### config.mk
export PLATFORM = asap7
export DESIGN_NAME = fetch_unit
export DESIGN_NICKNAME = d
export VERILOG_FILES = /design/src/rtl/fetch_unit.sv
export SDC_FILE = /design/constraint.sdc
export NUM_CORES = 1
export LEC_CHECK = 0
export BUFFER_PORTS_ARGS = -buffer_cell BUFx4_ASAP7_75t_R
export CORE_MARGIN = 3
export CORE_UTILIZATION = 45
export CORNER = WC
export CTS_CLUSTER_DIAMETER = 50
export CTS_CLUSTER_SIZE = 16
export DETAILED_ROUTE_END_ITERATION = 12
export GPL_TIMING_DRIVEN = 0
export PLACE_DENSITY = 0.7
export SYNTH_ARGS = -nofsm -noshare
export SYNTH_HDL_FRONTEND = slang
export SYNTH_SLANG_ARGS = --single-unit
### constraint.sdc
# times in ps, capacitances in fF
create_clock -name clk -period 480 [get_ports clk]
set_clock_uncertainty 15 [all_clocks]
set_input_delay 24 -clock clk [delete_from_list [all_inputs] [get_ports clk]]
set_output_delay 24 -clock clk [all_outputs]
set_load 5 [all_outputs]
### src/rtl/fetch_unit.sv
// fetch_unit: instruction-fetch stage feeding decode/CU.
// Holds the PC, issues single-outstanding word requests to instruction
// memory, buffers returned words with their PC in a small FIFO and
// presents the head through a valid/ready handshake. Supports redirect
// with flush and a sticky halt.
//
// Ports:
//   clk, rst_n                 clock, async active-low reset
//   imem_req/addr/gnt          request channel (transfer on req && gnt)
//   imem_rvalid/rdata          in-order response, one per accepted request
//   inst_valid/inst/inst_pc    buffer head towards decode
//   inst_ready                 downstream pop strobe
//   redirect_valid/pc          branch/jump redirect, flushes the buffer
//   halt_req / halted          enter sticky halt / halt status
//
// Optional build macro FETCH_PERF_EN adds saturating counters
// perf_fetched (buffered words) and perf_stall (empty, non-halted cycles).

module fetch_unit #(
    parameter int unsigned        ADDR_W     = 32,
    parameter logic [ADDR_W-1:0]  RESET_PC   = ADDR_W'(32'h0000_0000),
    parameter int unsigned        IBUF_DEPTH = 2
) (
    input  logic              clk,
    input  logic              rst_n,
    output logic              imem_req,
    output logic [ADDR_W-1:0] imem_addr,
    input  logic              imem_gnt,
    input  logic              imem_rvalid,
    input  logic [31:0]       imem_rdata,
    output logic              inst_valid,
    output logic [31:0]       inst,
    output logic [ADDR_W-1:0] inst_pc,
    input  logic              inst_ready,
    input  logic              redirect_valid,
    input  logic [ADDR_W-1:0] redirect_pc,
    input  logic              halt_req,
    output logic              halted
`ifdef FETCH_PERF_EN
   ,output logic [31:0]       perf_fetched,
    output logic [31:0]       perf_stall
`endif
);

    localparam int unsigned PTR_W = (IBUF_DEPTH > 2) ? 2 : 1;
    localparam int unsigned CNT_W = PTR_W + 1;

    typedef enum logic [1:0] {
        S_FETCH = 2'd0,
        S_WAIT  = 2'd1,
        S_HALT  = 2'd2
    } state_t;

    state_t              state_q, state_d;

    logic [ADDR_W-1:0]   pc_q, pc_d;
    logic [ADDR_W-1:0]   req_addr_q, req_addr_d;
    logic                out_q, out_d;
    logic                drop_q, drop_d;

    logic [PTR_W-1:0]    rd_ptr_q, wr_ptr_q;
    logic [CNT_W-1:0]    cnt_q;
    logic [31:0]         buf_inst_q [IBUF_DEPTH];
    logic [ADDR_W-1:0]   buf_pc_q   [IBUF_DEPTH];

    logic [CNT_W-1:0]    occ;
    logic                can_issue;
    logic                grant;
    logic                full;
    logic                push;
    logic                pop;

    // ------------------------------------------------------------------
    // Handshake decode
    // ------------------------------------------------------------------
    // Outstanding request reserves a buffer slot so a response is never
    // returned into a full buffer.
    assign occ       = cnt_q + CNT_W'(out_q);
    assign can_issue = (state_q == S_FETCH) && (occ < CNT_W'(IBUF_DEPTH));
    assign grant     = imem_req && imem_gnt;
    assign full      = (cnt_q == CNT_W'(IBUF_DEPTH));

    assign inst_valid = (cnt_q != '0);

    // Redirect cancels any same-cycle buffer traffic.
    assign pop  = inst_valid && inst_ready && !redirect_valid;
    assign push = imem_rvalid && !drop_q && !redirect_valid &&
                  (!full || pop);

    assign inst    = inst_valid ? buf_inst_q[rd_ptr_q] : '0;
    assign inst_pc = inst_valid ? buf_pc_q[rd_ptr_q]   : '0;

    assign imem_addr = pc_q;

    // ------------------------------------------------------------------
    // FSM: state register
    // ------------------------------------------------------------------
    always_ff @(posedge clk or negedge rst_n) begin
        if (!rst_n) begin
            state_q <= S_FETCH;
        end else begin
            state_q <= state_d;
        end
    end

    // ------------------------------------------------------------------
    // FSM: next state
    // ------------------------------------------------------------------
    always_comb begin
        state_d = state_q;
        if (redirect_valid) begin
            state_d = out_d ? S_WAIT : S_FETCH;
        end else begin
            unique case (state_q)
                S_FETCH: begin
                    if (halt_req) begin
                        state_d = S_HALT;
                    end else if (grant) begin
                        state_d = S_WAIT;
                    end
                end
                S_WAIT: begin
                    if (halt_req) begin
                        state_d = S_HALT;
                    end else if (imem_rvalid) begin
                        state_d = S_FETCH;
                    end
                end
                S_HALT: begin
                    state_d = S_HALT;
                end
                default: begin
                    state_d = S_FETCH;
                end
            endcase
        end
    end

    // ------------------------------------------------------------------
    // FSM: outputs
    // ------------------------------------------------------------------
    // Request is held low while reset is asserted even though the state
    // register already sits in FETCH.
    always_comb begin
        imem_req = rst_n && can_issue;
        halted   = (state_q == S_HALT);
    end

    // ------------------------------------------------------------------
    // PC / request tracking next state
    // ------------------------------------------------------------------
    always_comb begin
        out_d = out_q;
        if (imem_rvalid) begin
            out_d = 1'b0;
        end
        if (grant) begin
            out_d = 1'b1;
        end
    end

    always_comb begin
        drop_d = drop_q;
        if (redirect_valid) begin
            // Whatever is still in flight after this edge belongs to the
            // old path, including a request granted this very cycle.
            drop_d = out_d;
        end else if (imem_rvalid) begin
            drop_d = 1'b0;
        end
    end

    always_comb begin
        pc_d       = pc_q;
        req_addr_d = req_addr_q;
        if (grant) begin
            req_addr_d = pc_q;
        end
        if (redirect_valid) begin
            pc_d = redirect_pc & ~ADDR_W'(3);
        end else if (grant) begin
            pc_d = pc_q + ADDR_W'(4);
        end
    end

    always_ff @(posedge clk or negedge rst_n) begin
        if (!rst_n) begin
            pc_q       <= RESET_PC;
            req_addr_q <= '0;
            out_q      <= 1'b0;
            drop_q     <= 1'b0;
        end else begin
            pc_q       <= pc_d;
            req_addr_q <= req_addr_d;
            out_q      <= out_d;
            drop_q     <= drop_d;
        end
    end

    // ------------------------------------------------------------------
    // Instruction buffer (circular FIFO)
    // ------------------------------------------------------------------
    always_ff @(posedge clk or negedge rst_n) begin
        if (!rst_n) begin
            rd_ptr_q <= '0;
            wr_ptr_q <= '0;
            cnt_q    <= '0;
        end else if (redirect_valid) begin
            rd_ptr_q <= '0;
            wr_ptr_q <= '0;
            cnt_q    <= '0;
        end else begin
            if (push) begin
                wr_ptr_q <= wr_ptr_q + PTR_W'(1);
            end
            if (pop) begin
                rd_ptr_q <= rd_ptr_q + PTR_W'(1);
            end
            cnt_q <= cnt_q + CNT_W'(push) - CNT_W'(pop);
        end
    end

    always_ff @(posedge clk or negedge rst_n) begin
        if (!rst_n) begin
            for (int i = 0; i < int'(IBUF_DEPTH); i++) begin
                buf_inst_q[i] <= '0;
                buf_pc_q[i]   <= '0;
            end
        end else if (push) begin
            buf_inst_q[wr_ptr_q] <= imem_rdata;
            buf_pc_q[wr_ptr_q]   <= req_addr_q;
        end
    end

`ifdef FETCH_PERF_EN
    // ------------------------------------------------------------------
    // Performance counters (saturating, survive redirect)
    // ------------------------------------------------------------------
    logic [31:0] perf_fetched_q;
    logic [31:0] perf_stall_q;

    always_ff @(posedge clk or negedge rst_n) begin
        if (!rst_n) begin
            perf_fetched_q <= '0;
            perf_stall_q   <= '0;
        end else begin
            if (push && (perf_fetched_q != 32'hFFFF_FFFF)) begin
                perf_fetched_q <= perf_fetched_q + 32'd1;
            end
            if (!inst_valid && !halted &&
                (perf_stall_q != 32'hFFFF_FFFF)) begin
                perf_stall_q <= perf_stall_q + 32'd1;
            end
        end
    end

    assign perf_fetched = perf_fetched_q;
    assign perf_stall   = perf_stall_q;
`endif

endmodule

==> results of run 1 <==
==> tightest hold or removal path, delay by kind of cell <==
family / cells / cell delay (ps)
buf+inv: 4 / 118
compound gates: 1 / 31
==> Yosys cell counts (15+ instances only) <==
cell         count  share of area, %
AND2x2          85               5.0
AO21x1          87               5.1
AOI21x1         30               2.4
BUFx2          133               6.5
DFFASRHQNx1    192                49
INVx1           98               2.9
NAND2x1        128               7.5
NOR2x1          40               2.4
OA211x2         64               5.0
OA21x2          70               4.8
OR3x1           17               1.0
OR4x1           24               1.6
XNOR2x2         15               1.6
==> worst max path at each step <==
stage	slack, ps	end	from	depth (start not counted)
6_report	-19	inst_pc[31]	rd_ptr_q	6
5_1_grt	-39	inst_pc[31]	rd_ptr_q	6
2_1_floorplan	-12	imem_addr[30]	imem_addr[19]	6
4_1_cts	-28	inst[20]	rd_ptr_q	6
3_5_place_dp	-39	req_addr_q[17]	rst_n	8
3_3_place_gp	-311	req_addr_q[20]	rst_n	8
==> through the flow <==
stage / instances / worst slack (ps) / util [%] / total power [mW]
final: 1843 / -19.3 / 65.2 / 1.50
after global routing: 1843 / -38.8 / 65.2 / 1.56
after CTS: 1817 / -27.9 / 63.7 / 1.48
after detailed placement: 1537 / -39.1 / 55.4 / 1.13
after global placement: 1535 / -311 / 55.1 / 1.12
after floorplan: 1240 / -12.3 / - / 0.994
==> routing by layer <==
layer	vias up	share of wire, %	global-route usage, %
M1	4489	-	-
M2	6473	35	16.6
M3	666	49	16.0
M4	102	11	3.40
M5	0	3.9	2.38
M6	0	0	0
M7	-	0	0
==> state kept, by name (all words and copies together), names as in the netlist <==
signal      count
wr_ptr_q        1
cnt_q           2
out_q           1
buf_pc_q       60
req_addr_q     30
rd_ptr_q        1
imem_addr      30
drop_q          1
state_q         2
buf_inst_q     64
==> kinds of logic (layout without fill, tap and decap cells) <==
logic type      count (synthesis)  after routing
simple gates                  324            325
compound gates                278            278
buf+inv                       235            705
flops                         192            192
xor+xnor                       15             15
other cells                     2            196
==> repair_timing <==
action                                 in CTS  in global routing
endpoints found under the hold margin     293                 15
hold buffers                              226                 12
setup buffers                              23                 13
pin swaps                                  24                 10
cloned                                      1                  2
setup endpoints to repair                 146                180
==> cell type report <==
class | count | area (µm²)
timing repair buffer | 440 | 40.5
tie | 196 | 8.57
tap | 132 | 3.85
buffer | 135 | 13.3
multi-input combinational | 618 | 61.6
clock inverter | 9 | 0.860
sequential | 192 | 72.8
clock buffer | 23 | 4.40
inverter | 98 | 4.29
fill | 1613 | 112
==> power by group through the flow <==
| stage | registers [mW] | clock network [mW] | logic [mW] |
|---|---|---|---|
| 4_1_cts | 0.599 | 0.298 | 0.588 |
| 3_5_place_dp | 0.608 | 0 | 0.519 |
| 6_report | 0.599 | 0.294 | 0.611 |
| 2_1_floorplan | 0.598 | 0 | 0.396 |
| 5_1_grt | 0.606 | 0.307 | 0.642 |
| 3_3_place_gp | 0.608 | 0 | 0.513 |
==> flow_summary.json, run 1 <==
{
  "synthXorXnorAreaFrac_pct": 1.62,
  "synthSimpleGateAreaFrac_pct": 19.6,
  "crit-reg2reg-capture": "imem_addr[31]",
  "via_count": 11730,
  "cts_root_buffer": "BUFx4",
  "swShare_pct": 32.7,
  "wl_m2_um": 1380,
  "synth_compound_area_share_pct": 19.9,
  "period_needed_ps": 499,
  "die_w_um": 24.2,
  "syn_area_per_cell_um2": 0.142,
  "clk_latency_ps": 128,
  "r2r_slack_ps": 0.8,
  "min_from": "imem_rdata[4]",
  "layout_commonest_cell": "BUFx2",
  "postRouteAntennaNets": 0,
  "numCtsBuffers": 17,
  "cp_slowest_cell": "DFFASRHQNx1",
  "hold_slack_ps": 6.59,
  "cts_tree": "done",
  "fmax_mhz": 2000,
  "grt_use_total_pct": 7.86,
  "finalMaxSlewViolations": 0,
  "drtIter0Drc": 261,
  "grt_max_degree": 69,
  "critPathKind": "reg -> out",
  "wl_per_cell_um": 2.11,
  "area_delta_synth_final_pct": 41.6,
  "syn_area_um2": 149,
  "path_common_cell": "BUFx4",
  "fin_nets": 1769,
  "worst-path-buf-inv": 4,
  "wl_m3_um": 1910,
  "clkPwrFrac_pct": 19.5,
  "ys.warnings.count": 1,
  "routed_via_density": 6.36,
  "hold_violations": 0,
  "clkSinkCount": 192,
  "slowest_delay_ps": 88,
  "path_delay_family": "buffers and inverters",
  "ys_seq_area_share_pct": 49.0,
  "grt_pass1_vias": 10893,
  "drtPass1Iterations": 4,
  "fin_crit_sh_pct": 104,
  "p_leak_nw": 2550,
  "ys_types": 32,
  "ys_ff_latch": 192,
  "synth_fa_ha_area_share_pct": 0,
  "rows": 66,
  "powerDensity_mw_per_mm2": 7150,
  "required_ps": 441,
  "critPathArrivalTime_ps": 460,
  "htree_num_levels": 4,
  "coreArea_um2": 322,
  "crit_path_max_fanout": 9,
  "m4_length_um": 443,
  "tightest_slew_ps": 152,
  "ir_drop_v": 0.00308,
  "initial_core_util_pct": 46.1,
  "hold_depth": 5,
  "path_cells": "BUFx6f > BUFx4 > NAND2x1 > OA211x2 > BUFx2 > BUFx4",
  "power_switching_uw": 491,
  "pin_count": 170,
  "maxCapViolCount": 0,
  "holdCritPathClass": "in -> reg",
  "dieArea_um2": 584,
  "slew_headroom_pct": 52.5,
  "synth_comb_area_leader": "compound AO/OA/AOI/OAI gates",
  "portBuffers": 163,
  "syn-instance-count": 1046,
  "synthArstFlopShare_pct": 100,
  "clk_pin_slew_ps": 28,
  "mostFrequentLayoutCells": "309 x BUFx2, 192 x DFFASRHQNx1, 192 x TIEHIx1",
  "finish.instance_area_um2": 210,
  "startpoint_type": "register",
  "fin_setup_tns_ps": -435,
  "n_antenna_cell": 0,
  "die_y_um": 24.2,
  "overflow": 0,
  "dp_hpwl_um": 2750,
  "synth_ff_type": "DFFASRHQNx1",
  "drc": 0,
  "place_congestion": 0.557,
  "setup_ws_ps": -19.3,
  "r2r_cells": 7,
  "drive_above_1_share_pct": 50.1,
  "grt_pass1_wl_um": 5900,
  "rsz0062_at_grt": "true",
  "outcome": "finished, violations left",
  "cts.path.max_buffers": 2,
  "rr_startpoint": "imem_addr[3]",
  "drt-total-wl_um": 3880,
  "end_kind": "output pin",
  "violations": "setup timing",
  "seqPwrFrac_pct": 39.8,
  "setup_viol": 61,
  "place_area_um2": 179,
  "combPwrFrac_pct": 40.6,
  "p_int_mw": 1.01,
  "hold_end": "buf_inst_q[36]"
}
Power figures use the tool's default switching activity.
==> inputs of run 2 (changes only) <==
Settings changed: GPL_ROUTABILITY_DRIVEN from default to 1, PLACE_DENSITY 0.7 to 0.68, SKIP_CTS_REPAIR_TIMING from default to 1.
Clock period 480 ps to 580 ps, I/O delays scaled along.
==> run 2 against run 1 <==
Against the previous run:
- the run now ends clean
- flip-flop and latch count unchanged
- global-route usage down 0.59 points
- cell area shrank 4.4%
- die area unchanged
- sequential power fell by 17%
- first-iteration DRC count grew 7.7%
- via count fell by 1.3%
- non-clock buffer count decreased by 36
==> flow_summary.json, run 2 (synthesis gave the netlist of run 1 again) <==
{
  "slew_headroom_pct": 47.8,
  "htree_num_levels": 4,
  "holdCritPathClass": "in -> async",
  "via_count": 11581,
  "tightest_slew_ps": 167,
  "crit_path_max_fanout": 10,
  "numCtsBuffers": 17,
  "hold_violations": 0,
  "maxCapViolCount": 0,
  "pin_count": 170,
  "crit-reg2reg-capture": "req_addr_q[11]",
  "end_kind": "output pin",
  "grt_max_degree": 84,
  "die_y_um": 24.2,
  "drtIter0Drc": 281,
  "finish.instance_area_um2": 201,
  "place_area_um2": 178,
  "ir_drop_v": 0.00207,
  "fin_nets": 1732,
  "worst-path-buf-inv": 4,
  "fin_cells": 1806,
  "clk_latency_ps": 129,
  "finalMaxSlewViolations": 0,
  "clkSinkCount": 192,
  "path_common_cell": "BUFx2",
  "clk_pin_slew_ps": 27,
  "powerDensity_mw_per_mm2": 5970,
  "mostFrequentLayoutCells": "368 x BUFx2, 192 x DFFASRHQNx1, 192 x TIEHIx1",
  "grt_pass1_wl_um": 5380,
  "rsz0062_at_grt": "false",
  "drive_above_1_share_pct": 48.9,
  "postRouteAntennaNets": 0,
  "largest_reg_flops": 64,
  "area_delta_synth_final_pct": 35.4,
  "die_w_um": 24.2,
  "n_antenna_cell": 0,
  "r2r_slack_ps": 43,
  "path_delay_family": "buffers and inverters",
  "grt_pass1_vias": 9496,
  "r2r_cells": 8,
  "layout_commonest_cell": "BUFx2",
  "rows": 66,
  "cts_tree": "done",
  "fillCellCount": 1750,
  "coreArea_um2": 322,
  "drtPass1Iterations": 4,
  "rr_startpoint": "cnt_q[0]",
  "required_ps": 536,
  "drt-total-wl_um": 3790,
  "fmax_mhz": 1790,
  "period_needed_ps": 560,
  "path_cells": "BUFx2 > NAND2x2 > BUFx2 > OA211x2 > BUFx2 > BUFx4",
  "wl_per_cell_um": 2.10,
  "critPathArrivalTime_ps": 516,
  "grt_use_total_pct": 7.27,
  "top_register": "buf_inst_q",
  "slowest_delay_ps": 85,
  "crit_path_start": "cnt_q[0]",
  "cts_root_buffer": "BUFx4",
  "dieArea_um2": 584,
  "reg.largest.list": "buf_inst_q x64, buf_pc_q x60",
  "fin_crit_sh_pct": 96.5,
  "portBuffers": 163,
  "dp_hpwl_um": 2750,
  "startpoint_type": "register",
  "place_congestion": 0.563,
  "outcome": "complete, no violations",
  "routed_via_density": 6.41,
  "overflow": 0,
  "hold_slack_ps": 3.19,
  "p_leak_nw": 2240,
  "initial_core_util_pct": 46.1,
  "cp_slowest_cell": "DFFASRHQNx1",
  "dp.cells": 1537,
  "drc": 0,
  "critPathKind": "reg -> out",
  "cts.path.max_buffers": 2,
  "setup_viol": 0
}
-- run 2: stage by stage --
step | total power [mW] | utilization, % | setup WS, ps | TNS (ps)
6_report | 1.20 | 62.4 | 20.2 | 0
5_1_grt | 1.24 | 62.4 | 1.12 | 0
4_1_cts | 1.17 | 57.0 | -18.8 | -624
3_5_place_dp | 0.933 | 55.4 | 59.7 | 0
3_3_place_gp | 0.928 | 55.1 | -226 | -11613
2_1_floorplan | 0.823 | - | 87.4 | 0
-- run 2: worst max path at each step --
stage	slack, ps	depth (start not counted)	end
detailed placement	60	7	imem_addr[30]
finish	20	6	inst_pc[12]
global placement	-226	8	req_addr_q[18]
CTS	-19	6	inst_pc[12]
floorplan	87	7	imem_addr[30]
global route	1	6	inst[0]
-- run 2: layout make-up --
class                   count  area, µm²  share of cell area [%]
flip-flops and latches    192       72.8                    36.2
multi-input cells         617       61.2                    30.4
repair buffers            402       35.0                    17.4
plain buffers             137       10.2                    5.10
tie cells                 196       8.57                    4.26
inverters                  98       4.29                    2.13
clock buffers              22       4.23                    2.10
well taps                 132       3.85                    1.91
clock inverters            10      0.904                   0.450
-- run 2: power by group --
part	switching, mW	internal, mW	total, mW
Clock	0.115	0.125	0.240
Sequential	0.0659	0.430	0.496
Combinational	0.218	0.245	0.464
Total	0.399	0.800	1.20
-- run 2: layer usage --
metal	part of all wire (%)	track usage [%]	vias up	routed length, µm
M7	0	0	-	0
M6	0	0	0	0
M5	3.5	2.38	0	134
M4	11	3.48	120	434
M3	49	14.2	663	1870
M2	36	15.5	6383	1350
M1	-	-	4415	-
-- run 2: worst reg2reg max path, stage by stage, from the launching register on --
cell and delay [ps]:
DFFASRHQNx1 90, BUFx2 56, OA21x2 53, OAI21x1 42, BUFx2 69, BUFx2 70
BUFx2 76, NAND2x1 25, OA21x2 31
==> inputs of run 3 (changes only) <==
Settings changed: CELL_PAD_IN_SITES_DETAIL_PLACEMENT from default to 1, CELL_PAD_IN_SITES_GLOBAL_PLACEMENT from default to 1, PLACE_DENSITY 0.68 to 0.81.
==> run 3 against run 2 <==
Against the previous run:
- global-route usage up 0.48 points
- wire length grew 11%
- die area unchanged
- sequential share of layout area is 0.25 points higher
- core utilization down 0.43 points
- sequential power barely moved
- non-clock buffer count shrank 16
- register-to-register slack got worse by 14 ps
- clock power decreased by 5%
- clock-buffer cell count decreased by 2
- critical path type unchanged
- critical endpoint is now inst_pc[13]
==> flow_summary.json, run 3 (synthesis gave the netlist of run 1 again) <==
{
  "outcome": "complete, no violations",
  "clkSinkCount": 192,
  "ir_drop_v": 0.00213,
  "postRouteAntennaNets": 0,
  "m4_length_um": 431,
  "drc": 0,
  "cts.path.max_buffers": 2,
  "drtIter0Drc": 222,
  "rows": 66,
  "dp_hpwl_um": 2960,
  "hold_end": "imem_addr[28]",
  "clk_latency_ps": 129,
  "drive_above_1_share_pct": 48.4,
  "via_count": 11699,
  "powerDensity_mw_per_mm2": 5980,
  "crit-reg2reg-capture": "buf_inst_q[38]",
  "r2r_cells": 9,
  "tightest_slew_ps": 161,
  "reg.largest.list": "buf_inst_q x64, buf_pc_q x60",
  "fin_crit_sh_pct": 97.3,
  "combPwrFrac_pct": 39.2,
  "fillCellCount": 2462,
  "critPathArrivalTime_ps": 520,
  "die_y_um": 24.2,
  "grt_pass1_wl_um": 5750,
  "wl_per_cell_um": 2.34,
  "numCtsBuffers": 17,
  "hold_depth": 5,
  "critPathKind": "reg -> out",
  "hold_violations": 0,
  "largest_reg_flops": 64,
  "portBuffers": 163,
  "min_from": "redirect_pc[28]",
  "startpoint_type": "register",
  "holdCritPathClass": "in -> reg",
  "mostFrequentLayoutCells": "353 x BUFx2, 192 x DFFASRHQNx1, 192 x TIEHIx1",
  "maxCapViolCount": 0,
  "clk_pin_slew_ps": 30,
  "drtPass1Iterations": 4,
  "required_ps": 536,
  "hold_slack_ps": 7.56,
  "power_mw": 1.19,
  "layout_commonest_cell": "BUFx2",
  "end_kind": "output pin",
  "place_congestion": 0.557,
  "die_w_um": 24.2,
  "finalMaxSlewViolations": 0,
  "power_switching_uw": 405,
  "cts_tree": "done",
  "routed_via_density": 6.54,
  "rsz0062_at_grt": "false",
  "htree_num_levels": 4,
  "p_leak_nw": 2210,
  "period_needed_ps": 564,
  "clkPwrFrac_pct": 19.0,
  "p_int_uw": 786,
  "area_delta_synth_final_pct": 34.4,
  "n_antenna_cell": 0,
  "seqPwrFrac_pct": 41.7,
  "grt_max_degree": 88,
  "dieArea_um2": 584,
  "grt_use_total_pct": 7.75,
  "swShare_pct": 34.0,
  "cts_root_buffer": "BUFx4",
  "setup_viol": 0,
  "pin_count": 170,
  "fmax_mhz": 1770,
  "initial_core_util_pct": 46.1,
  "drt-total-wl_um": 4190,
  "r2r_slack_ps": 29,
  "fin_nets": 1716,
  "slew_headroom_pct": 49.7,
  "grt_pass1_vias": 10074,
  "rr_startpoint": "cnt_q[1]",
  "wl_m2_um": 1460,
  "wl_m3_um": 2170,
  "coreArea_um2": 322,
  "crit_path_max_fanout": 10,
  "top_register": "buf_inst_q",
  "overflow": 0
}
==> run 3: changes by cell type in the layout (fill, tap and decap cells not counted) <==
| cell | change |
|---|---|
| BUFx2 | -15 |
| INVx5 | -2 |
| INVx6 | +3 |
| BUFx8 | -1 |
| INVx4 | -2 |
| CKINVDCx5p33 | +1 |
| BUFx10 | -2 |
==> run 3: worst max path at each step <==
stage	end	depth (start not counted)	start
2_1_floorplan	imem_addr[30]	7	imem_addr[2]
3_3_place_gp	req_addr_q[20]	8	rst_n
3_5_place_dp	imem_addr[30]	7	imem_addr[2]
4_1_cts	inst_pc[12]	6	cnt_q[0]
5_1_grt	inst_pc[12]	6	cnt_q[1]
6_report	inst_pc[13]	6	cnt_q[1]
==> run 3: cell type report <==
class | instances | area [µm²] | share of cell area, %
Multi-Input combinational cell | 617 | 61.2 | 30.7
Buffer | 137 | 10.2 | 5.13
Tie cell | 196 | 8.57 | 4.29
Sequential cell | 192 | 72.8 | 36.5
Tap cell | 132 | 3.85 | 1.93
Clock inverter | 10 | 1.20 | 0.599
Clock buffer | 20 | 3.72 | 1.86
Inverter | 98 | 4.29 | 2.15
Timing Repair Buffer | 386 | 33.8 | 16.9
==> run 3: through the flow <==
| step | std cells | setup WS (ps) | utilization (%) | setup TNS, ps | area [µm²] |
|---|---|---|---|---|---|
| after floorplan | 1240 | 87.4 | - | 0 | 157 |
| after global placement | 1535 | -224 | 55.1 | -11423 | 177 |
| after detailed placement | 1537 | 55.2 | 55.4 | 0 | 178 |
| after CTS | 1567 | -9.09 | 56.9 | -140 | 183 |
| after global routing | 1788 | 0.819 | 61.9 | 0 | 200 |
| final | 1788 | 15.7 | 61.9 | 0 | 200 |
==> run 3: critical path, cell delays in order (launching register included) <==
cell and delay (ps):
DFFASRHQNx1 84, BUFx2 54, NAND2x2 41, BUFx2 59, OA211x2 68, BUFx2 32, BUFx4 46
==> run 3: metal layers <==
layer	vias up	share of wire, %	track usage (%)
M7	-	0	0
M6	0	0	0
M5	0	3.2	2.21
M4	96	10	3.33
M3	677	52	15.8
M2	6545	35	16.3
M1	4381	-	-
==> run 3: power groups by stage <==
stage	sequential (mW)	combinational, mW	clock, mW
after floorplan	0.495	0.328	0
after global routing	0.504	0.493	0.238
after CTS	0.498	0.435	0.230
after global placement	0.503	0.425	0
final	0.498	0.468	0.227
after detailed placement	0.504	0.433	0
